### config.mk
export PLATFORM = asap7
export DESIGN_NAME = task_dispatch_sequencer
export DESIGN_NICKNAME = d
export VERILOG_FILES = /design/src/rtl/task_dispatch_sequencer.sv
export SDC_FILE = /design/constraint.sdc
export NUM_CORES = 1
export LEC_CHECK = 0
export ABC_AREA = 1
export BUFFER_PORTS_ARGS = -buffer_cell BUFx2_ASAP7_75t_R
export CELL_PAD_IN_SITES_DETAIL_PLACEMENT = 2
export CELL_PAD_IN_SITES_GLOBAL_PLACEMENT = 2
export CORE_MARGIN = 1.2
export CORE_UTILIZATION = 38
export CORNER = WC
export CTS_CLUSTER_DIAMETER = 20
export DETAILED_ROUTE_END_ITERATION = 8
export GPL_TIMING_DRIVEN = 0
export PLACE_DENSITY_LB_ADDON = 0.1
export SYNTH_ARGS = -nofsm -noshare
export SYNTH_HDL_FRONTEND = slang
export SYNTH_SLANG_ARGS = --single-unit
### constraint.sdc
# times in ps, capacitances in fF
create_clock -name Clk -period 860 [get_ports Clk]
set_input_delay 43 -clock Clk [delete_from_list [all_inputs] [get_ports Clk]]
set_output_delay 43 -clock Clk [all_outputs]
set_load 2 [all_outputs]
### src/rtl/task_dispatch_sequencer.sv
// Round-robin dispatcher for NCH timed task requests sharing one task resource.
// Captures per-channel Start strobes, grants one task at a time and times it out.
module task_dispatch_sequencer #(
  parameter int unsigned NCH   = 4,
  parameter int unsigned LEN_W = 8,
  localparam int unsigned CH_W = $clog2(NCH)
) (
  input  logic               Clk,
  input  logic               nReset,
  input  logic [NCH-1:0]     Start,
  input  logic [NCH*LEN_W-1:0] Len,
  input  logic               Enable,
  input  logic               ClrOvf,
  output logic               Busy,
  output logic [NCH-1:0]     Active,
  output logic [LEN_W-1:0]   Count,
  output logic               Done,
  output logic [CH_W-1:0]    DoneCh,
  output logic [NCH-1:0]     Pending,
  output logic [NCH-1:0]     Overflow
);

  typedef enum logic [1:0] {StIdle, StRun, StDone} state_e;

  state_e           state_q, state_d;
  logic [NCH-1:0]   pending_q, pending_d;
  logic [NCH-1:0]   overflow_q, overflow_d;
  logic [NCH-1:0]   active_q, active_d;
  logic [LEN_W-1:0] len_q [NCH];
  logic [LEN_W-1:0] len_d [NCH];
  logic [LEN_W-1:0] count_q, count_d;
  logic [CH_W-1:0]  last_q, last_d;
  logic [CH_W-1:0]  cur_q, cur_d;
  logic [CH_W-1:0]  done_ch_q, done_ch_d;
  logic             done_q, done_d;

  logic             grant_found;
  logic [CH_W-1:0]  grant_idx;
  logic             grant_fire;
  int unsigned      scan_idx;

  // First pending channel after the last one granted, wrapping modulo NCH.
  always_comb begin
    grant_found = 1'b0;
    grant_idx   = '0;
    scan_idx    = 0;
    for (int unsigned k = 1; k <= NCH; k++) begin
      scan_idx = (32'(last_q) + k) % NCH;
      if (!grant_found && pending_q[CH_W'(scan_idx)]) begin
        grant_found = 1'b1;
        grant_idx   = CH_W'(scan_idx);
      end
    end
  end

  assign grant_fire = (state_q == StIdle) && Enable && grant_found;

  always_comb begin
    state_d    = state_q;
    pending_d  = pending_q;
    overflow_d = ClrOvf ? '0 : overflow_q;
    active_d   = active_q;
    len_d      = len_q;
    count_d    = count_q;
    last_d     = last_q;
    cur_d      = cur_q;
    done_ch_d  = done_ch_q;
    done_d     = 1'b0;

    // A Start on the grant edge refills the slot being consumed instead of overflowing.
    for (int i = 0; i < NCH; i++) begin
      if (grant_fire && (grant_idx == CH_W'(i))) begin
        pending_d[i] = 1'b0;
      end
      if (Start[i]) begin
        if (!pending_q[i] || (grant_fire && (grant_idx == CH_W'(i)))) begin
          pending_d[i] = 1'b1;
          len_d[i]     = Len[i*LEN_W +: LEN_W];
        end else begin
          overflow_d[i] = 1'b1;
        end
      end
    end

    case (state_q)
      StIdle: begin
        if (grant_fire) begin
          state_d  = StRun;
          last_d   = grant_idx;
          cur_d    = grant_idx;
          active_d = NCH'(1) << grant_idx;
          count_d  = (len_q[grant_idx] == '0) ? '0 : len_q[grant_idx] - LEN_W'(1);
        end
      end
      StRun: begin
        if (count_q != '0) begin
          count_d = count_q - LEN_W'(1);
        end else begin
          state_d   = StDone;
          active_d  = '0;
          done_d    = 1'b1;
          done_ch_d = cur_q;
        end
      end
      StDone:  state_d = StIdle;
      default: state_d = StIdle;
    endcase
  end

  always_ff @(posedge Clk or negedge nReset) begin
    if (!nReset) begin
      state_q    <= StIdle;
      pending_q  <= '0;
      overflow_q <= '0;
      active_q   <= '0;
      for (int i = 0; i < NCH; i++) begin
        len_q[i] <= '0;
      end
      count_q    <= '0;
      last_q     <= CH_W'(NCH - 1);
      cur_q      <= '0;
      done_ch_q  <= '0;
      done_q     <= 1'b0;
    end else begin
      state_q    <= state_d;
      pending_q  <= pending_d;
      overflow_q <= overflow_d;
      active_q   <= active_d;
      len_q      <= len_d;
      count_q    <= count_d;
      last_q     <= last_d;
      cur_q      <= cur_d;
      done_ch_q  <= done_ch_d;
      done_q     <= done_d;
    end
  end

  assign Busy     = (state_q == StRun);
  assign Active   = active_q;
  assign Count    = count_q;
  assign Done     = done_q;
  assign DoneCh   = done_ch_q;
  assign Pending  = pending_q;
  assign Overflow = overflow_q;

endmodule

==> results of run 1 <==
stage by stage:
| stage | setup slack, ps | hold slack (ps) | util (%) | instances | power, mW |
|---|---|---|---|---|---|
| after global routing | 42.8 | 0.114 | 49.2 | 708 | 0.133 |
| final | 87.2 | 3.81 | 49.2 | 708 | 0.128 |
| after detailed placement | 89.2 | 47.0 | 45.7 | 644 | 0.0778 |
| after floorplan | 157 | 0.158 | - | 489 | 0.0704 |
| after CTS | 85.0 | 0.656 | 48.8 | 701 | 0.129 |
| after global placement | 97.7 | 79.1 | 45.3 | 642 | 0.0768 |
state kept, by name (all words and copies together), names as in the netlist:
register	cells
Pending	4
Count	8
len_q	32
state_q	2
cur_q	2
last_q	2
Done	1
Overflow	4
DoneCh	2
Active	4
layout make-up:
class	instances	area (µm²)
fillers	1093	75.7
multi-input cells	286	29.6
flip-flops and latches	61	23.1
repair buffers	113	8.75
inverters	65	2.92
tie cells	61	2.67
well taps	90	2.62
plain buffers	16	1.87
clock buffers	13	1.44
clock inverters	3	0.219
cell usage in the layout, fill, tap and decap left out, types with 4 or more instances in the layout:
master,netlist,routed
NOR2x1,33,33
DFFASRHQNx1,61,61
OR3x1,4,4
BUFx3,5,6
INVx1,62,62
NAND2x1,60,60
BUFx4,0,9
OA21x2,18,18
TIEHIx1,1,61
NAND2x2,14,14
OAI21x1,28,28
AND3x1,15,15
AND2x2,17,17
OAI22x1,4,4
BUFx2,6,118
NOR2x2,7,7
AOI21x1,34,34
AO21x1,34,34
logic make-up (layout without fill, tap and decap cells):
group,count (synthesis),count (layout)
compound gates,125,125
xor+xnor,5,5
buf+inv,81,210
flops,61,61
other cells,1,61
simple gates,156,156
worst max-delay path, delay by kind of cell, from the launching register on:
| kind | cells | cell delay (ps) |
|---|---|---|
| and+or+nand+nor | 7 | 247 |
| buffers and inverters | 4 | 190 |
| AOI/OAI and AO/OA | 4 | 161 |
| DFF | 1 | 138 |
worst min path at each step:
stage | end | depth (start not counted)
final | Overflow[0] | 3
after global routing | len_q[21] | 3
after CTS | Overflow[0] | 3
after detailed placement | Count[4] | 1
after global placement | len_q[30] | 2
after floorplan | last_q[0] | 0
layer usage:
layer	vias to the layer above	part of all wire (%)	routed length, µm	global-route usage, %
M1	1679	-	-	-
M2	2343	39	527	16.3
M3	133	53	722	17.8
M4	45	4.5	61	2.11
M5	0	3.7	50	2.92
M6	0	0	0	0
M7	-	0	0	0
power breakdown:
group | switching [mW] | leakage, nW | internal, mW | total [mW]
Clock | 0.0246 | 27.5 | 0.0244 | 0.0490
Sequential | 0.000567 | 157 | 0.0490 | 0.0498
Combinational | 0.0167 | 637 | 0.0121 | 0.0295
Total | 0.0419 | 821 | 0.0856 | 0.128
==> metrics.md, run 1 <==
| Metric | Value |
|---|---|
| Max Slew Vio Count | 0 |
| All-layer global routing usage | slightly above 8% |
| Final setup violating endpoints | 0 |
| Share of cells above drive strength 1 | 34.3% |
| Top cells by instance count after synthesis | INVx1 (62), DFFASRHQNx1 (61), NAND2x1 (60) |
| Cell Area, Placed | just under 70 µm² |
| Post-synthesis adder-cell area fraction | 0% |
| Predominant post-synthesis flop cell | DFFASRHQNx1 |
| Pwr per Cell Area | 1750 nW/µm² |
| RSZ-0062 raised after global routing | false |
| Nets | 653 |
| Diodes inserted | 0 |
| Worst setup path endpoint | len_q[5] |
| TNS Setup | 0 ps |
| Slowest library cell on the worst path | DFFASRHQNx1 |
| Sequential area share after synthesis | 40.2% |
| Critical Path End Type | flop |
| Post-synthesis compound-gate area fraction | a little under a quarter |
| Largest family of logic cells by synthesized area | simple AND/OR/NAND/NOR gates |
| TritonCTS clock tree | built |
| Worst-Skew Late Latency | 92 ps |
| Area growth syn-to-layout | 27.2% |
| DIE AREA | 216 µm² |
| Worst flop-to-flop path endpoint | len_q[5] |
| Root buffer cell | BUFx4 |
| Yosys top cell by area | DFFASRHQNx1 |
| Worst vdd ir | 0.000466 V |
| Vias in the first global route | around 4400 |
| Via Count | 4200 |
| Critical path arrival | around 840 ps |
| Syn Inst Count | 429 |
| Die W | 14.7 µm |
| Simple-gate share of the synthesized area | 26.6% |
| Hpwl dp | 1060 µm |
| Fin crit period | 773 ps |
| Worst reg2reg path depth | 15 |
| Setup crit start | last_q[0] |
| Max-cap violations | 0 |
| Worst hold path startpoint | ClrOvf |
| Chip height | 14.7 µm |
| Post-Route WL | 1360 µm |
| Total CTS buffers | 9 |
| Largest fanout on the critical path | 10 |
| Final period utilization | 89.9% |
| Post-Syn Area | 57.6 µm² |
| Avg WL per Cell | just under 2 µm |
| Yosys top cell area share | 40.2% |
| Clock Skews | 5.90 ps |
| Finished Cell Area | 73.2 µm² |
| Initial core utilization | 38.7% |
| Most frequent cell after synthesis | INVx1 |
| Slew @ Worst Pin | 146 ps |
| #FFs+latches synth | a little over 60 |
| Leakage | 821 nW |
| GRT overflow | 0 |
| Clock-pin slew on the worst setup and hold paths | between 30 and 40 ps |
| DRT Pass-1 Iters | 2 |
| Final antenna-violating net count | 0 |
| Crit start category | flop |
| IO Count | between 60 and 70 |
| Largest net degree at the start of global routing | 30 |
| Fin. Hold Viols | 0 |
| Syn. warnings | 1 |
| Most area-consuming cells after synthesis | DFFASRHQNx1 (40%), NAND2x1 (9.1%), AOI21x1 (6.9%), OAI21x1 (5.7%), AO21x1 (5.2%) |
| Max Buffers Root-to-Sink | 2 |
| Crit path cell chain | BUFx12f -> NAND2x1 -> NAND2x2 -> NAND2x2 -> OAI21x1 -> NAND2x2 -> OAI21x1 -> BUFx6f -> NOR2x1 -> AO21x1 -> BUFx3 -> NAND2x1 -> BUFx3 -> NAND2x1 -> OA21x2 |
| First-pass GRT wire length | 2180 µm |
| Hold crit path type | in2reg |
| Peak per-stage delay on the critical path | roughly 140 ps |
| CP Class | reg2reg |
| Slew headroom | 54.4% |
| Core region area | 149 µm² |
| FF-to-FF Start | last_q[0] |
| Row count | 45 |
| Via density | 5.93 |
| Distinct cells, synth | 31 |
| PortBufs | 63 |
| Max frequency | around 1300 MHz |
| DRC | 0 |
| Initial DRC Count | 81 |
| Number of H-tree levels | 3 |
| Mean post-synth cell area | 0.134 µm² |
| CP Data Required Time | 924 ps |
| Status | finished, final reports clean |
| Setup Buffers After CTS | 0 |
| R2R Setup Slk | between 80 and 90 ps |
| Xor/xnor share of the synthesized area | 1.39% |
| Post-CTS Resized | 0 |
| Share of flip-flops with an asynchronous set or reset | 100% |
| Gpl congestion | between 0.5 and 0.6 |
| CTS Hold Bufs | 41 |
| Clk sink count | 61 |
Note: power is estimated with default switching activity, not from simulation.
==> run 2: changes to the inputs <==
Settings changed: CORE_UTILIZATION 38 to 41.
Clock period 860 ps to 920 ps, I/O delays scaled along.
==> metrics.md, run 2 (synthesized netlist as in run 1, its figures left out) <==
| Metric | Value |
|---|---|
| DP Cell Count | 640 |
| Crit start category | flop |
| R2R Setup Slk | 145 ps |
| Slew headroom | 51.6% |
| GRT overflow | 0 |
| TritonCTS clock tree | built |
| Critical Path End Type | flop |
| Max-cap violations | 0 |
| WL M4 | 84 µm |
| CP Class | reg2reg |
| Diodes inserted | 0 |
| Status | finished, final reports clean |
| Final antenna-violating net count | 0 |
| Commonest non-fill, non-tap cell in the layout | BUFx2 |
| Worst flop-to-flop path endpoint | len_q[6] |
| Max Buffers Root-to-Sink | 2 |
| Slew @ Worst Pin | roughly 150 ps |
| Avg WL per Cell | just over 2 µm |
| Area growth syn-to-layout | 25.4% |
| Clk sink count | slightly above 60 |
| M2 Wirelength | 546 µm |
| DRT Pass-1 Iters | 3 |
| Largest Register | len_q |
| Worst-Skew Late Latency | about 91 ps |
| Share of cells above drive strength 1 | 33.0% |
| All-layer global routing usage | 8.72% |
| Flip-flop and latch area | roughly 23 µm² |
| First-pass GRT wire length | 2250 µm |
| Crit path cell chain | BUFx12f -> NAND2x1 -> NAND2x2 -> NAND2x2 -> OAI21x1 -> NAND2x2 -> OAI21x1 -> BUFx6f -> NOR2x1 -> AO21x1 -> BUFx3 -> NAND2x1 -> BUFx3 -> NAND2x1 -> OA21x2 |
| Chip height | 14.3 µm |
| Max Slew Vio Count | 0 |
| Largest fanout on the critical path | 10 |
| Finished Cell Area | 72.2 µm² |
| Layout fillers | 990 |
| Slowest library cell on the worst path | DFFASRHQNx1 |
| Hold crit path type | in2reg |
| Gpl congestion | 0.534 |
| Post-Route WL | 1440 µm |
| Fin crit period | 775 ps |
| M3 wire len | 760 µm |
| CP Data Required Time | 982 ps |
| Setup crit start | last_q[0] |
| DRC | 0 |
| Worst vdd ir | 0.000700 V |
| Worst setup path endpoint | len_q[6] |
| Nets | 643 |
| Total CTS buffers | 9 |
| Hpwl dp | 1080 µm |
| Pre-CTS setup slack | 148 ps |
| Core region area | 137 µm² |
| Power Total | 117 µW |
| Largest net degree at the start of global routing | 24 |
| Pwr per Cell Area | 1620 nW/µm² |
| Die W | 14.3 µm |
| Critical path arrival | 837 ps |
| Most frequent cells in the layout | BUFx2 (108), INVx1 (62), DFFASRHQNx1 (61), TIEHIx1 (61), NAND2x1 (60) |
| Root buffer cell | BUFx4 |
| Fin cells | 692 |
| Initial core utilization | between 40% and 50% |
| Final period utilization | 84.3% |
| Worst reg2reg path depth | 15 |
| Largest register FFs | 32 |
| Peak per-stage delay on the critical path | 138 ps |
| FF-to-FF Start | last_q[0] |
| Vias in the first global route | 4347 |
| Clock Skews | between 6 and 7 ps |
| Max frequency | between 1000 and 1500 MHz |
| DIE AREA | 203 µm² |
| RSZ-0062 raised after global routing | false |
| Final setup violating endpoints | 0 |
| Cell Area, Placed | 67.9 µm² |
| Row count | 43 |
| Via Count | 4272 |
| PortBufs | 63 |
| Setup ws final | about 140 ps |
| IO Count | 64 |
| Clock-pin slew on the worst setup and hold paths | 29 ps |
| Initial DRC Count | 101 |
| Leakage | roughly 800 nW |
| Number of H-tree levels | 3 |
| TNS Setup | 0 ps |
| Fin. Hold Viols | 0 |
| Via density | 6.17 |
| Area of the multi-input gates | around 30 µm² |
run 2: cell types whose count changed in the layout (fill, tap and decap cells not counted):
| cell | previous run | this run |
|---|---|---|
| BUFx2 | 118 | 108 |
| BUFx16f | 2 | 1 |
| BUFx12f | 2 | 3 |
| INVx3 | 3 | 1 |
run 2: how the worst min path moves through the flow:
| stage | startpoint | to | cells past startpoint |
|---|---|---|---|
| after CTS | Len[10] | len_q[18] | 3 |
| after global placement | Overflow[2] | Overflow[2] | 1 |
| final | Len[23] | len_q[15] | 3 |
| after floorplan | nReset | last_q[0] | 0 |
| after detailed placement | nReset | cur_q[1] | 1 |
| after global routing | Len[18] | len_q[10] | 3 |
run 2: worst max-delay path, delay by kind of cell (launching register included):
| kind | cells | cell delay [ps] |
|---|---|---|
| buffers and inverters | 4 | 190 |
| AOI/OAI and AO/OA | 4 | 159 |
| DFF | 1 | 138 |
| and+or+nand+nor | 7 | 251 |
run 2: what timing repair did:
action	CTS	global route
gates resized for setup	0	0
setup buffers	0	0
hold endpoints to repair	48	6
hold buffers	32	6
run 2: area by class of cell:
cell class,instances,area share [%]
multi-input cells,286,41.1
flip-flops and latches,61,32.0
repair buffers,103,11.0
inverters,65,4.04
tie cells,61,3.70
well taps,86,3.47
plain buffers,16,2.58
clock buffers,13,2.00
clock inverters,1,0.101
run 2: stage by stage:
stage / hold slack (ps) / util [%]
after floorplan: 3.16 / -
after global placement: 81.3 / 49.3
after detailed placement: 60.7 / 49.7
after CTS: 0.0752 / 52.5
after global routing: -0.777 / 52.8
final: 4.48 / 52.8
run 2: power by group:
part | leakage (nW) | switching [mW] | internal, mW
Combinational | 627 | 0.0158 | 0.0108
Sequential | 157 | 0.000547 | 0.0459
Clock | 25.3 | 0.0211 | 0.0221
run 2: routing by layer:
layer / up-vias / global-route usage (%) / part of all wire (%)
M3: 160 / 18.9 / 53
M7: - / 0 / 0
M1: 1656 / - / -
M4: 47 / 2.28 / 5.8
M6: 0 / 0 / 0
M2: 2409 / 18.0 / 38
M5: 0 / 3.02 / 3.1
